**src/rtl/fetch_sequencer.sv**
```systemverilog
// Program-counter owner and fetch-slot sequencer for the single-issue pipeline.
// Optional build macro FETCH_SEQ_STATS_EN adds saturating fetch/stall/redirect counters.
module fetch_sequencer #(
    parameter int                WIDTH    = 32,
    parameter logic [WIDTH-1:0]  RESET_PC = '0,
    parameter int                BUBBLES  = 1
) (
    input  logic             clk,
    input  logic             reset,
    input  logic             stall,
    input  logic             br_taken,
    input  logic [WIDTH-1:0] br_target,
    input  logic             jmp,
    input  logic [WIDTH-1:0] jmp_target,
    input  logic             halt_req,
    input  logic             resume,
    output logic [WIDTH-1:0] pc,
    output logic [WIDTH-1:0] pc_next,
    output logic             fetch_valid,
    output logic             squash,
    output logic             halted,
    output logic             misalign
`ifdef FETCH_SEQ_STATS_EN
    ,
    output logic [31:0]      fetch_cnt,
    output logic [31:0]      stall_cnt,
    output logic [31:0]      redirect_cnt
`endif
);

    typedef enum logic [2:0] {BOOT, RUN, STALL, BUBBLE, HALT} state_t;

    state_t           state, state_n;
    logic [2:0]       bub_cnt, bub_cnt_n;
    logic             redirect, accept;
    logic [WIDTH-1:0] raw_target;

    assign redirect    = jmp | br_taken;
    assign raw_target  = jmp ? jmp_target : br_target;
    assign fetch_valid = (state == RUN) || (state == STALL);
    assign halted      = (state == HALT);
    assign squash      = accept;

    always_comb begin
        state_n   = state;
        bub_cnt_n = bub_cnt;
        pc_next   = pc;
        accept    = 1'b0;
        if (reset) begin
            pc_next   = RESET_PC;
            state_n   = BOOT;
            bub_cnt_n = '0;
        end else if (state == HALT) begin
            // redirects are dropped while halted; halt_req keeps us here
            if (!halt_req && resume)
                state_n = RUN;
        end else if (halt_req) begin
            state_n   = HALT;
            bub_cnt_n = '0;
        end else if (redirect) begin
            accept  = 1'b1;
            pc_next = {raw_target[WIDTH-1:2], 2'b00};
            if (BUBBLES > 0) begin
                state_n   = BUBBLE;
                bub_cnt_n = 3'(BUBBLES);
            end else begin
                state_n   = RUN;
                bub_cnt_n = '0;
            end
        end else begin
            case (state)
                BOOT: state_n = RUN;
                RUN, STALL: begin
                    if (stall) begin
                        state_n = STALL;
                    end else begin
                        state_n = RUN;
                        pc_next = pc + WIDTH'(4);
                    end
                end
                BUBBLE: begin
                    // a stall freezes the bubble countdown along with the PC
                    if (!stall) begin
                        pc_next   = pc + WIDTH'(4);
                        bub_cnt_n = bub_cnt - 3'd1;
                        if (bub_cnt <= 3'd1)
                            state_n = RUN;
                    end
                end
                default: state_n = BOOT;
            endcase
        end
    end

    always_ff @(posedge clk) begin
        if (reset) begin
            pc       <= RESET_PC;
            state    <= BOOT;
            bub_cnt  <= '0;
            misalign <= 1'b0;
        end else begin
            pc       <= pc_next;
            state    <= state_n;
            bub_cnt  <= bub_cnt_n;
            if (accept && (raw_target[1:0] != 2'b00))
                misalign <= 1'b1;
        end
    end

`ifdef FETCH_SEQ_STATS_EN
    always_ff @(posedge clk) begin
        if (reset) begin
            fetch_cnt    <= '0;
            stall_cnt    <= '0;
            redirect_cnt <= '0;
        end else begin
            if (fetch_valid && (fetch_cnt != 32'hFFFF_FFFF))
                fetch_cnt <= fetch_cnt + 32'd1;
            if ((state == STALL) && (stall_cnt != 32'hFFFF_FFFF))
                stall_cnt <= stall_cnt + 32'd1;
            if (accept && (redirect_cnt != 32'hFFFF_FFFF))
                redirect_cnt <= redirect_cnt + 32'd1;
        end
    end
`endif

endmodule

```
**config.mk**
```make
export PLATFORM = asap7
export DESIGN_NAME = fetch_sequencer
export DESIGN_NICKNAME = d
export VERILOG_FILES = /design/src/rtl/fetch_sequencer.sv
export SDC_FILE = /design/constraint.sdc
export NUM_CORES = 1
export LEC_CHECK = 0
export ABC_AREA = 1
export BUFFER_PORTS_ARGS = -buffer_cell BUFx2_ASAP7_75t_R
export CAP_MARGIN = 20
export CORE_UTILIZATION = 39
export CORNER = BC
export CTS_BUF_LIST = BUFx16f_ASAP7_75t_R
export CTS_CLUSTER_DIAMETER = 30
export DETAILED_ROUTE_END_ITERATION = 16
export HOLD_SLACK_MARGIN = 3.0
export PLACE_DENSITY = 0.63
export SLEW_MARGIN = 30
export SYNTH_ARGS = -nofsm -noshare
export SYNTH_HDL_FRONTEND = slang
export SYNTH_SLANG_ARGS = --single-unit
```
**constraint.sdc**
```tcl
# times in ps, capacitances in fF
create_clock -name clk -period 185 [get_ports clk]
set_input_delay 18.5 -clock clk [delete_from_list [all_inputs] [get_ports clk]]
set_output_delay 18.5 -clock clk [all_outputs]
set_load 2 [all_outputs]
```
# After elaboration in Yosys (flattened, before gate mapping)
# Index checks and enable logic that the tools add are counted.
word_totals:
  output_inout_bits: 68
  word_cells: 51
  register_bits: 39
  inputBits: 71
op_classes:
  reduce_logical: 11
  bitwise_logic: 2
  addsub: 2
  n_lt_le_gt_ge: 1
  n_mux: 23
  n_eq_ne: 8
op_table:
  columns: ["op", "n"]
  rows:
  - ["32-bit 2-to-1 mux", 7]
  - ["32-bit by 3-bit adder with 32-bit output, second input constant", 1]
  - ["3-bit 2-to-1 mux", 10]
  - ["5-bit != test, second input constant", 2]
  - ["3-bit one-hot mux with 3 select lines", 1]
  - ["3-bit by 2-bit equality test with 1-bit output, second input constant", 2]
  - ["3-bit AND reduction", 2]
  - ["1-bit 2-to-1 mux", 4]
  - ["3-bit by 1-bit equality test with 1-bit output, second input constant", 1]
  - ["3-bit equality test, second input constant", 1]
  - ["3-bit by 1-bit <= comparator with 1-bit output, second input constant", 1]
  - ["3-bit zero test", 1]
  - ["3-bit by 1-bit != test with 1-bit output, second input constant", 1]
  - ["3-bit nonzero test", 1]
  - ["3-bit OR reduction", 1]
  - ["3-bit by 1-bit subtractor with 3-bit output, second input constant", 1]
  - ["1-bit logical AND", 2]
  - ["2-bit 2-to-1 mux", 1]
  - ["2-bit by 1-bit != test with 1-bit output, second input constant", 1]
  - ["2-bit nonzero test", 1]
  - ["2-bit OR reduction", 1]
  - ["1-bit zero test", 1]
  - ["1-bit logical OR", 1]
  - ["1-bit NOT", 1]
  - ["1-bit bitwise OR", 1]

# Longest topological paths before layout
# Gate-level depths: netlist of run 1.
logic_depth:
  word_depth: 7
  mapped_depth: 10

# Least setup slack after synthesis of run 1
# Ideal clock, no wire load.
synth_timing:
  kind: "register to output"
  startpoint: "register pc[2]"
  endpoint: "output pc_next[20]"
  arrival_ps: 193.8
  n_path_buf: 0
  stages_incl_launch_ff: 9
  required_ps: 166.5
  path_slack_ps: -27.3
  cell_sequence: "DFFHQNx1 NOR2x2 NAND2x2 NOR2x2 NAND3x2 NOR3x1 NOR2x1 OAI21x1 AOI21x1"
synth_via:
  elab_chain_cells: 7
synth_rtl:
  columns: ["element", "line_no", "source"]
  rows:
  - ["from (decl)", "17", "output logic [WIDTH-1:0] pc,"]
  - ["from (signal assigned)", "102", "pc <= pc_next;"]
  - ["32-bit by 3-bit adder with 32-bit output", "78, 84", null]
  - ["32-bit 2-to-1 mux", "74, 83", null]
  - ["32-bit 2-to-1 mux", null, null]
  - ["32-bit 2-to-1 mux", "60", "end else if (redirect) begin"]
  - ["32-bit 2-to-1 mux", "57", "end else if (halt_req) begin"]
  - ["32-bit 2-to-1 mux", "53", "end else if (state == HALT) begin"]
  - ["32-bit 2-to-1 mux", "49", "if (reset) begin"]
  - ["to (decl)", "18", "output logic [WIDTH-1:0] pc_next,"]
# Every way passes these cells.

# Worst setup path in the final report of run 1
layout_timing:
  startpoint: "register state[1]"
  endpoint: "output pc_next[15]"
layout_via:
  elab_chain_cells: 7
  elab_cells_between_ends: 10
  cone_classes: "eq/ne: 4; mux: 5; reduce/logical: 1"
layout_rtl:
  columns: ["element", "line_no", "source"]
  rows:
  - ["from (decl)", "33", "state_t state, state_n;"]
  - ["from (signal assigned)", "103", "state <= state_n;"]
  - ["3-bit by 1-bit equality test with 1-bit output or 3-bit by 2-bit equality test with 1-bit output (tied branches)", "71", "case (state)"]
  - ["3-bit OR reduction (no source line)", null, null]
  - ["32-bit 2-to-1 mux", null, null]
  - ["32-bit 2-to-1 mux", "60", null]
  - ["32-bit 2-to-1 mux", "57", null]
  - ["32-bit 2-to-1 mux *", "53", null]
  - ["32-bit 2-to-1 mux *", "49", null]
# Mark *: on every way between the ends. The rest lies on a longest branch, timed or not.

==> results of run 1 <==
logic make-up after synthesis:
group | count (synthesis) | share of synthesized area, %
DFF | 39 | 20.68
buffers and inverters | 93 | 9.016
and+or+nand+nor | 162 | 31.87
xor gates and xnor gates | 3 | 0.8751
AOI/OAI and AO/OA | 173 | 37.55
registers in the layout, indices dropped and copies added (netlist names):
register  flops
bub_cnt       3
misalign      1
state         3
pc           32
final timing paths:
| kind | end | depth (start not counted) | slack, ps | start |
|---|---|---|---|---|
| worst max register to register | pc[5] | 10 | -21 | state[2] |
| worst min register to register | pc[0] | 2 | 46 | pc[0] |
| worst min-delay path | state[2] | 3 | 9 | resume |
| worst max-delay path | pc_next[15] | 9 | -62 | state[1] |
where the power goes:
part	internal (mW)	leakage, nW	switching [mW]
Clock	0.303	2.12	0.158
Sequential	0.350	6.49	0.0225
Combinational	0.236	47.0	0.224
layer usage:
layer	vias to the layer above	global-route usage [%]
M1	2172	-
M2	2787	20.25
M3	290	20.05
M4	64	4.103
M5	0	2.932
M6	0	0
M7	-	0
cells in the final DEF (no fill, tap or decap), drive strengths merged:
master	synthesis	final
NOR3	9	9
AOI221	17	17
XOR2	2	2
NOR2	53	53
NAND2	39	39
AO221	2	2
OA21	28	28
OR2	1	1
AND3	20	20
AOI211	2	2
AND2	16	16
XNOR2	1	1
AO21	34	34
AO22	14	14
DFFHQN	39	39
AOI21	54	54
AND4	3	3
NAND3	21	21
BUF	19	302
OA211	5	5
OAI21	16	16
AO32	1	1
INV	74	76
cell usage after synthesis (all sizes together), types with 3 or more instances:
library cell and number:
NOR2 53, AOI221 17, NAND3 21, OA21 28, AOI21 54, AND3 20
AND4 3, BUF 19, NAND2 39, INV 74, OA211 5, AO22 14
AND2 16, OAI21 16, AO21 34, DFFHQN 39, NOR3 9
timing repair:
action,4_1_cts,5_1_grt
pin swaps,33,29
gates cloned,1,0
gates resized for setup,35,19
setup buffers,15,12
setup endpoints to repair,52,57
layout make-up:
cell class                 instances  area, um^2  area share [%]
multi-input combinational        338       39.37           46.61
timing repair buffer             296       25.56           30.26
sequential                        39       11.43           13.53
inverter                          74       3.470           4.108
tap                               86       2.508           2.969
clock buffer                       6       1.925           2.279
clock inverter                     2      0.2041          0.2417
worst reg2reg max path, stage delays in order (launching register included):
cell and delay (ps):
DFFHQNx2 46, BUFx3 19, NOR2x2 9, NOR2x2 16
INVx4 16, BUFx12f 18, AOI221x1 16, BUFx3 20
BUFx3 12, BUFx3 12, AOI221x1 10
==> reports/results.ini, run 1 <==
[run_status]
status=finished, violations left
violations=setup timing

[cells_and_area]
antennaDiodeCount=0
drive_above_1_share_pct=52.19
syn2layout_area_growth_pct=53.62
fin_area_um2=84.46
utilization_pct=61.52
fillers=753
final_nets=825
instances_no_fill=841

[timing]
hold_viol=0
relSlewSlack_pct=69.92
fin_skew_ps=2.419
report.final.setup_viol=56
slew_violations=0
rsz0062_at_grt=true
fin_ws_ps=-61.65
tns_ps=-1955
fmax_mhz=4054
worst_hold_slack_ps=8.667
fin_crit_sh_pct=133.3
worst_pin_slew_ps=96.24
layout_min_cycle_time_ps=246.7

[worst_setup_path]
slowest_delay_ps=44
critPathTopFamily=simple AND/OR/NAND/NOR gates
path_class=register to output port
cp_slowest_cell=DFFHQNx1
cp.required_ps=167
crit_path_end_kind=output port
worstPathCellList=NAND2x2, NAND2x2, NOR2x2, NAND3x1, BUFx3, AO21x1, AO21x1, AOI21x1, BUFx3
crit_arrival_ps=228
worstPathMaxFanout=6
crit_buf_inv=2
startpoint_type=register

[cts]
cts.sinks=39
cts_tree=done
clk_path_buf_depth=2
cts_made_buffers=5
hold_buffers=0
root_buffer=BUFx16f
path_clk_slew_ps=10
cts_max_level=2
clkLatencyLatePin_ps=33

[drt]
m2_length_um=561
drtPass1Iterations=4
routed-wl-m4_um=161
drc=0
m3_length_um=742
drt_iter0_drc=45
routed.top_layer=M5
routed_wl_um=1523
via_per_inst=6.317
routedWlPerCell_um=1.811
vias=5313
antenna_left=0

[min_path]
hp-class=input pin to register

[global_route]
grt_usage_pct=9.722
grt_pass1_vias=5231
grt_start_max_net_pins=27
grt_overflow=0
grt_pass1_wl_um=2418

[logic_synthesis]
synth_seq_cells=39
synth_cell_type_count=34
yosysTopAreaCell=DFFHQNx1
syn-cell-area_um2=54.98
synth_top_cell_area_share_pct=20.68
yosys_warnings=1
synthCells=470
synth-async-reset-ratio_pct=0
synthesis.nets=541
synth_seq_area_share_pct=20.68
synthFlopType=DFFHQNx1
synthTopCellsByArea=DFFHQNx1, AOI21x1, NOR2x1
avgSynthCellArea_um2=0.1170

[floorplanning]
io_pins=139
die_y_um=13.87
start_util_pct=40.04
coreArea_um2=137.3
die_w_um=13.87
dieArea_um2=192.5
rows=43

[placement]
hpwl_um=1249
place_worst_setup_slack_ps=-27.14
portBuffers=138
routabilityCongestion=0.5775
dp.cells=807
postPlaceCellArea_um2=78.03

[job]
maxCapViolations=0

[pwr]
power_density_mw_per_mm2=15300
total_power_mw=1.292
p_leak_nw=55.63
worst_ir_drop_vdd_uv=7983

Power figures use the tool's default switching activity.
==> inputs of run 2 (changes only) <==
--- a/config.mk
+++ b/config.mk
@@ -15,6 +15,7 @@
 export DETAILED_ROUTE_END_ITERATION = 16
 export HOLD_SLACK_MARGIN = 3.0
 export PLACE_DENSITY = 0.63
+export RECOVER_POWER = 100
 export SLEW_MARGIN = 30
 export SYNTH_ARGS = -nofsm -noshare
 export SYNTH_HDL_FRONTEND = slang
==> reports/results.ini, run 2 (synthesis gave the netlist of run 1 again) <==
[floorplanning]
start_util_pct=40.04  ; unchanged
die_y_um=13.87  ; unchanged
coreArea_um2=137.3  ; unchanged
rows=43  ; unchanged
dieArea_um2=192.5  ; unchanged
die_w_um=13.87  ; unchanged
io_pins=139  ; unchanged

[cells_and_area]
final_nets=825  ; unchanged
drive_above_1_share_pct=52.19  ; unchanged
antennaDiodeCount=0  ; unchanged
fillers=762  ; +1.2%
max_flop_register=pc
syn2layout_area_growth_pct=52.85
reg_top3=pc (32), bub_cnt (3), state (3)
fin_area_um2=84.04  ; -0.50%
largest_register_ffs=32  ; unchanged
final_common_cell=BUFx3
final_cell_mix=BUFx3, BUFx2, INVx1, AOI21x1, NOR2x1

[global_route]
grt_pass1_wl_um=2418  ; unchanged
grt_overflow=0  ; unchanged
grt_usage_pct=9.722  ; unchanged
grt_pass1_vias=5231  ; unchanged
grt_start_max_net_pins=27  ; unchanged

[cts]
path_clk_slew_ps=10  ; about the same
cts_made_buffers=5  ; unchanged
cts_max_level=2  ; unchanged
cts_tree=done
clk_path_buf_depth=2  ; unchanged
cts.sinks=39  ; unchanged
root_buffer=BUFx16f
clkLatencyLatePin_ps=33  ; about the same

[placement]
place_worst_setup_slack_ps=-27.14  ; unchanged
routabilityCongestion=0.5775  ; unchanged
portBuffers=138  ; unchanged
postPlaceCellArea_um2=78.03  ; unchanged
hpwl_um=1249  ; unchanged

[timing]
report.final.setup_viol=57  ; +1.8%
fin_crit_sh_pct=133.3  ; about the same
fmax_mhz=4056  ; about the same
slew_violations=0  ; unchanged
fin_skew_ps=2.313  ; -0.1055 ps
layout_min_cycle_time_ps=246.5  ; -0.1264 ps
worst_pin_slew_ps=96.45  ; +0.2049 ps
fin_ws_ps=-61.53  ; +0.1264 ps
tns_ps=-1974  ; -18.30 ps
rsz0062_at_grt=true
relSlewSlack_pct=69.86  ; about the same
hold_viol=0  ; unchanged

[drt]
drt_iter0_drc=44  ; -2.2%
m2_length_um=572  ; +2.0%
routed.top_layer=M5
drtPass1Iterations=4  ; unchanged
drc=0  ; unchanged
antenna_left=0  ; unchanged
routed-wl-m4_um=152  ; -5.6%
routedWlPerCell_um=1.819  ; +0.46%
vias=5335  ; +0.41%
routed_wl_um=1530  ; +0.46%
via_per_inst=6.344  ; +0.41%
m3_length_um=746  ; +0.54%

[run_status]
violations=setup timing
status=finished, violations left

[worst_setup_path]
cp_slowest_cell=DFFHQNx1
worstPathMaxFanout=6  ; unchanged
cp.required_ps=167  ; about the same
path_class=register to output port
crit_arrival_ps=228  ; about the same
worstPathCellList=NAND2x2, NAND2x2, NOR2x2, NAND3x1, BUFx3, AO21x1, AO21x1, AOI21x1, BUFx3
slowest_delay_ps=43  ; about the same
startpoint_type=register
crit_path_end_kind=output port

[pwr]
total_power_mw=1.286  ; -0.50%
p_leak_nw=54.61  ; -1.8%
power_density_mw_per_mm2=15300  ; about the same
worst_ir_drop_vdd_uv=7966  ; -0.22%

[min_path]
hp-class=input pin to register

[job]
maxCapViolations=0  ; unchanged

## run 2: changes by cell type in the layout (fill, tap and decap cells not counted)
cell	previous run	this run
BUFx2	111	136
BUFx3	169	144
AND2x2	15	16
AND2x4	1	0
## run 2: per-layer routing
metal	vias up	global-route usage [%]
M7	-	0
M5	0	2.932
M1	2172	-
M2	2827	20.25
M3	274	20.05
M6	0	0
M4	62	4.103
## run 2: critical path, delay by kind of cell (launching register included)
| family | cells | cell delay [ps] |
|---|---|---|
| simple gates | 4 | 70 |
| buf+inv | 2 | 33 |
| compound gates | 3 | 44 |
| flops | 1 | 43 |
## run 2: through the flow
stage / cells / utilization, % / hold slack (ps)
finish: 841 / 61.21 / 8.676
global placement: 807 / 56.83 / 43.72
floorplan: 470 / - / 27.38
CTS: 829 / 60.15 / 7.332
detailed placement: 807 / 56.83 / 43.16
global route: 841 / 61.21 / 8.341
## run 2: final timing paths
| kind | slack [ps] | cells past startpoint | start | to |
|---|---|---|---|---|
| setup / recovery | -62 | 9 | state[1] | pc_next[15] |
| hold reg to reg | 46 | 2 | pc[0] | pc[0] |
| hold / removal | 9 | 3 | resume | state[2] |
| setup reg to reg | -23 | 10 | state[2] | pc[5] |
## run 2: where the power goes
part           internal (mW)  leakage (nW)  total [mW]  switching (mW)
clock                  0.303          2.12       0.460           0.158
sequential             0.350          6.49       0.372          0.0221
combinational          0.230          46.0       0.454           0.224
## run 2: area by class of cell
cell class,instances,area (um^2),area share [%]
sequential,39,11.43,13.60
timing repair buffer,296,25.19,29.98
clock inverter,2,0.2041,0.2429
inverter,74,3.470,4.129
tap,86,2.508,2.984
clock buffer,6,1.925,2.290
multi-input combinational,338,39.31,46.77
## run 2: what timing repair did
action | in CTS | in global routing
hold buffers | 0 | 0
gates cloned | 1 | 0
resized for setup | 35 | 19
setup endpoints to repair | 52 | 57
pin swaps | 33 | 29
endpoints found under the hold margin | 0 | 0
setup buffers | 15 | 12
==> inputs of run 3 (changes only) <==
--- a/config.mk
+++ b/config.mk
@@ -5,7 +5,6 @@
 export SDC_FILE = /design/constraint.sdc
 export NUM_CORES = 1
 export LEC_CHECK = 0
-export ABC_AREA = 1
 export BUFFER_PORTS_ARGS = -buffer_cell BUFx2_ASAP7_75t_R
 export CAP_MARGIN = 20
 export CORE_UTILIZATION = 39
@@ -14,7 +13,7 @@
 export CTS_CLUSTER_DIAMETER = 30
 export DETAILED_ROUTE_END_ITERATION = 16
 export HOLD_SLACK_MARGIN = 3.0
-export PLACE_DENSITY = 0.63
+export PLACE_DENSITY = 0.64
 export RECOVER_POWER = 100
 export SLEW_MARGIN = 30
 export SYNTH_ARGS = -nofsm -noshare
==> reports/results.ini, run 3 <==
[cells_and_area]
fillers=766  ; +0.52%
final_nets=771  ; -6.5%
final_cell_mix=BUFx2, BUFx3, INVx1, AO21x1, DFFHQNx1
utilization_pct=60.33  ; -0.88 points
antennaDiodeCount=0  ; unchanged
final_common_cell=BUFx2
syn2layout_area_growth_pct=51.20
multiInputGateArea_um2=36.81  ; -6.3%
reg_top3=pc (32), bub_cnt (3), state (3)
max_flop_register=pc
fin_area_um2=78.32  ; -6.8%
drive_above_1_share_pct=54.35  ; +2.2 points
regArea_um2=11.39  ; -0.38%
largest_register_ffs=32  ; unchanged

[drt]
antenna_left=0  ; unchanged
routedWlPerCell_um=2.094  ; +15%
drt_iter0_drc=143  ; +230%
routed_wl_um=1644  ; +7.5%
via_per_inst=7.093  ; +12%
drtPass1Iterations=4  ; unchanged
drc=0  ; unchanged
vias=5568  ; +4.4%

[logic_synthesis]
avgSynthCellArea_um2=0.1162  ; -0.71%
yosysTopAreaCell=DFFHQNx1
yosys_warnings=1  ; unchanged
synth_seq_cells=39  ; unchanged
yosysMostFrequentCell=AO21x1
synth_seq_area_share_pct=21.95  ; +1.3 points
synthFlopType=DFFHQNx1
syn-cell-area_um2=51.80  ; -5.8%
synthesis.nets=517  ; -4.4%
synthTopCellsByCount=AO21x1, INVx1, DFFHQNx1
synth-async-reset-ratio_pct=0  ; unchanged
synth_top_cell_area_share_pct=21.95  ; +1.3 points
synth_cell_type_count=29  ; -15%
synthTopCellsByArea=DFFHQNx1, AO21x1, AOI21x1
synthCells=446  ; -5.1%

[floorplanning]
coreArea_um2=129.8  ; -5.4%
start_util_pct=39.90  ; -0.14 points
dieArea_um2=182.9  ; -5.0%
die_y_um=13.53  ; -2.5%
io_pins=139  ; unchanged
rows=42  ; -2.3%
die_w_um=13.53  ; -2.5%

[timing]
tns_ps=-2650  ; -676.1 ps
fmax_mhz=3780  ; -6.8%
layout_min_cycle_time_ps=264.5  ; +18.01 ps
relSlewSlack_pct=81.55  ; +12 points
fin_skew_ps=1.815  ; -0.4981 ps
hold_viol=0  ; unchanged
rsz0062_at_grt=true
report.final.setup_viol=61  ; +7.0%
fin_ws_ps=-79.54  ; -18.01 ps
fin_crit_sh_pct=143.0  ; +9.7 points
worst_pin_slew_ps=59.03  ; -37.41 ps
worst_hold_slack_ps=8.665  ; -0.01086 ps
slew_violations=0  ; unchanged

[cts]
clkLatencyLatePin_ps=33  ; about the same
path_clk_slew_ps=8  ; about the same
clk_path_buf_depth=2  ; unchanged
cts_tree=done
cts_max_level=2  ; unchanged
cts_made_buffers=5  ; unchanged
hold_buffers=0  ; unchanged
root_buffer=BUFx16f
cts.sinks=39  ; unchanged

[placement]
portBuffers=138  ; unchanged
postPlaceCellArea_um2=72.91  ; -6.6%
hpwl_um=1270  ; +1.6%
routabilityCongestion=0.5659  ; -2.0%
place_worst_setup_slack_ps=-51.89  ; -24.74 ps

[min_path]
hp-class=input pin to register

[worst_setup_path]
worstPathMaxFanout=5  ; -1
path_class=register to output port
crit_path_end_kind=output port
crit_arrival_ps=246  ; +18 ps
startpoint_type=register
cp.required_ps=167  ; about the same

[pwr]
power_density_mw_per_mm2=15510  ; +1.4%
p_leak_nw=54.43  ; -0.32%
worst_ir_drop_vdd_uv=7938  ; -0.35%

[global_route]
grt_pass1_wl_um=2529  ; +4.6%
grt_overflow=0  ; unchanged
grt_start_max_net_pins=27  ; unchanged
grt_pass1_vias=5305  ; +1.4%
grt_usage_pct=10.96  ; +1.2 points

[run_status]
violations=setup timing
status=finished, violations left

[job]
maxCapViolations=0  ; unchanged

[run 3: worst paths after layout]
kind / slack, ps / endpoint / cells past startpoint / startpoint
max: -80 / pc_next[21] / 7 / pc[4]
min reg2reg: 41 / pc[1] / 1 / pc[1]
max reg2reg: -35 / pc[31] / 7 / pc[4]
min: 9 / state[2] / 3 / resume
[run 3: report_power, final]
group / switching, mW / internal, mW / total (mW)
clock network: 0.140 / 0.250 / 0.389
registers: 0.0148 / 0.351 / 0.366
logic: 0.215 / 0.245 / 0.460
total: 0.369 / 0.845 / 1.21
[run 3: timing repair]
action	4_1_cts	5_1_grt
setup endpoints to repair	62	61
pin swaps	55	26
cloned	4	1
setup buffers	19	8
gates resized for setup	57	8
[run 3: worst max-delay path, cell delays in order, from the launching register on]
cell,delay [ps]
DFFHQNx2,41
OR4x1,25
OR4x1,33
BUFx6f,19
OR3x2,30
OA211x2,25
OR4x1,23
BUFx3,15
[run 3: cells by family after synthesis]
group / after synthesis / share of synthesized area [%]
AO/OA/AOI/OAI: 164 / 38.70
XOR/XNOR: 3 / 0.9288
buffers and inverters: 80 / 9.035
flip-flops: 39 / 21.95
AND/OR/NAND/NOR: 160 / 29.38
[run 3: cell type report]
class,instances,share of cell area [%]
flip-flops and latches,39,14.54
multi-input cells,329,47.00
clock buffers,5,2.048
inverters,45,2.532
well taps,84,3.127
clock inverters,3,0.1862
repair buffers,280,30.57
[run 3: layer usage]
metal / global-route usage (%) / vias up / wire length, um
M2: 23.44 / 2948 / 594
M4: 4.217 / 82 / 183
M5: 2.978 / 0 / 71
M6: 0 / 0 / 0
M7: 0 / - / 0
M1: - / 2169 / -
M3: 22.57 / 369 / 794
[run 3: stage by stage]
| step | total power, mW | cells |
|---|---|---|
| after floorplan | 0.6290 | 446 |
| after global placement | 0.8057 | 754 |
| after detailed placement | 0.8086 | 754 |
| after CTS | 1.221 | 781 |
| after global routing | 1.247 | 785 |
| final | 1.215 | 785 |
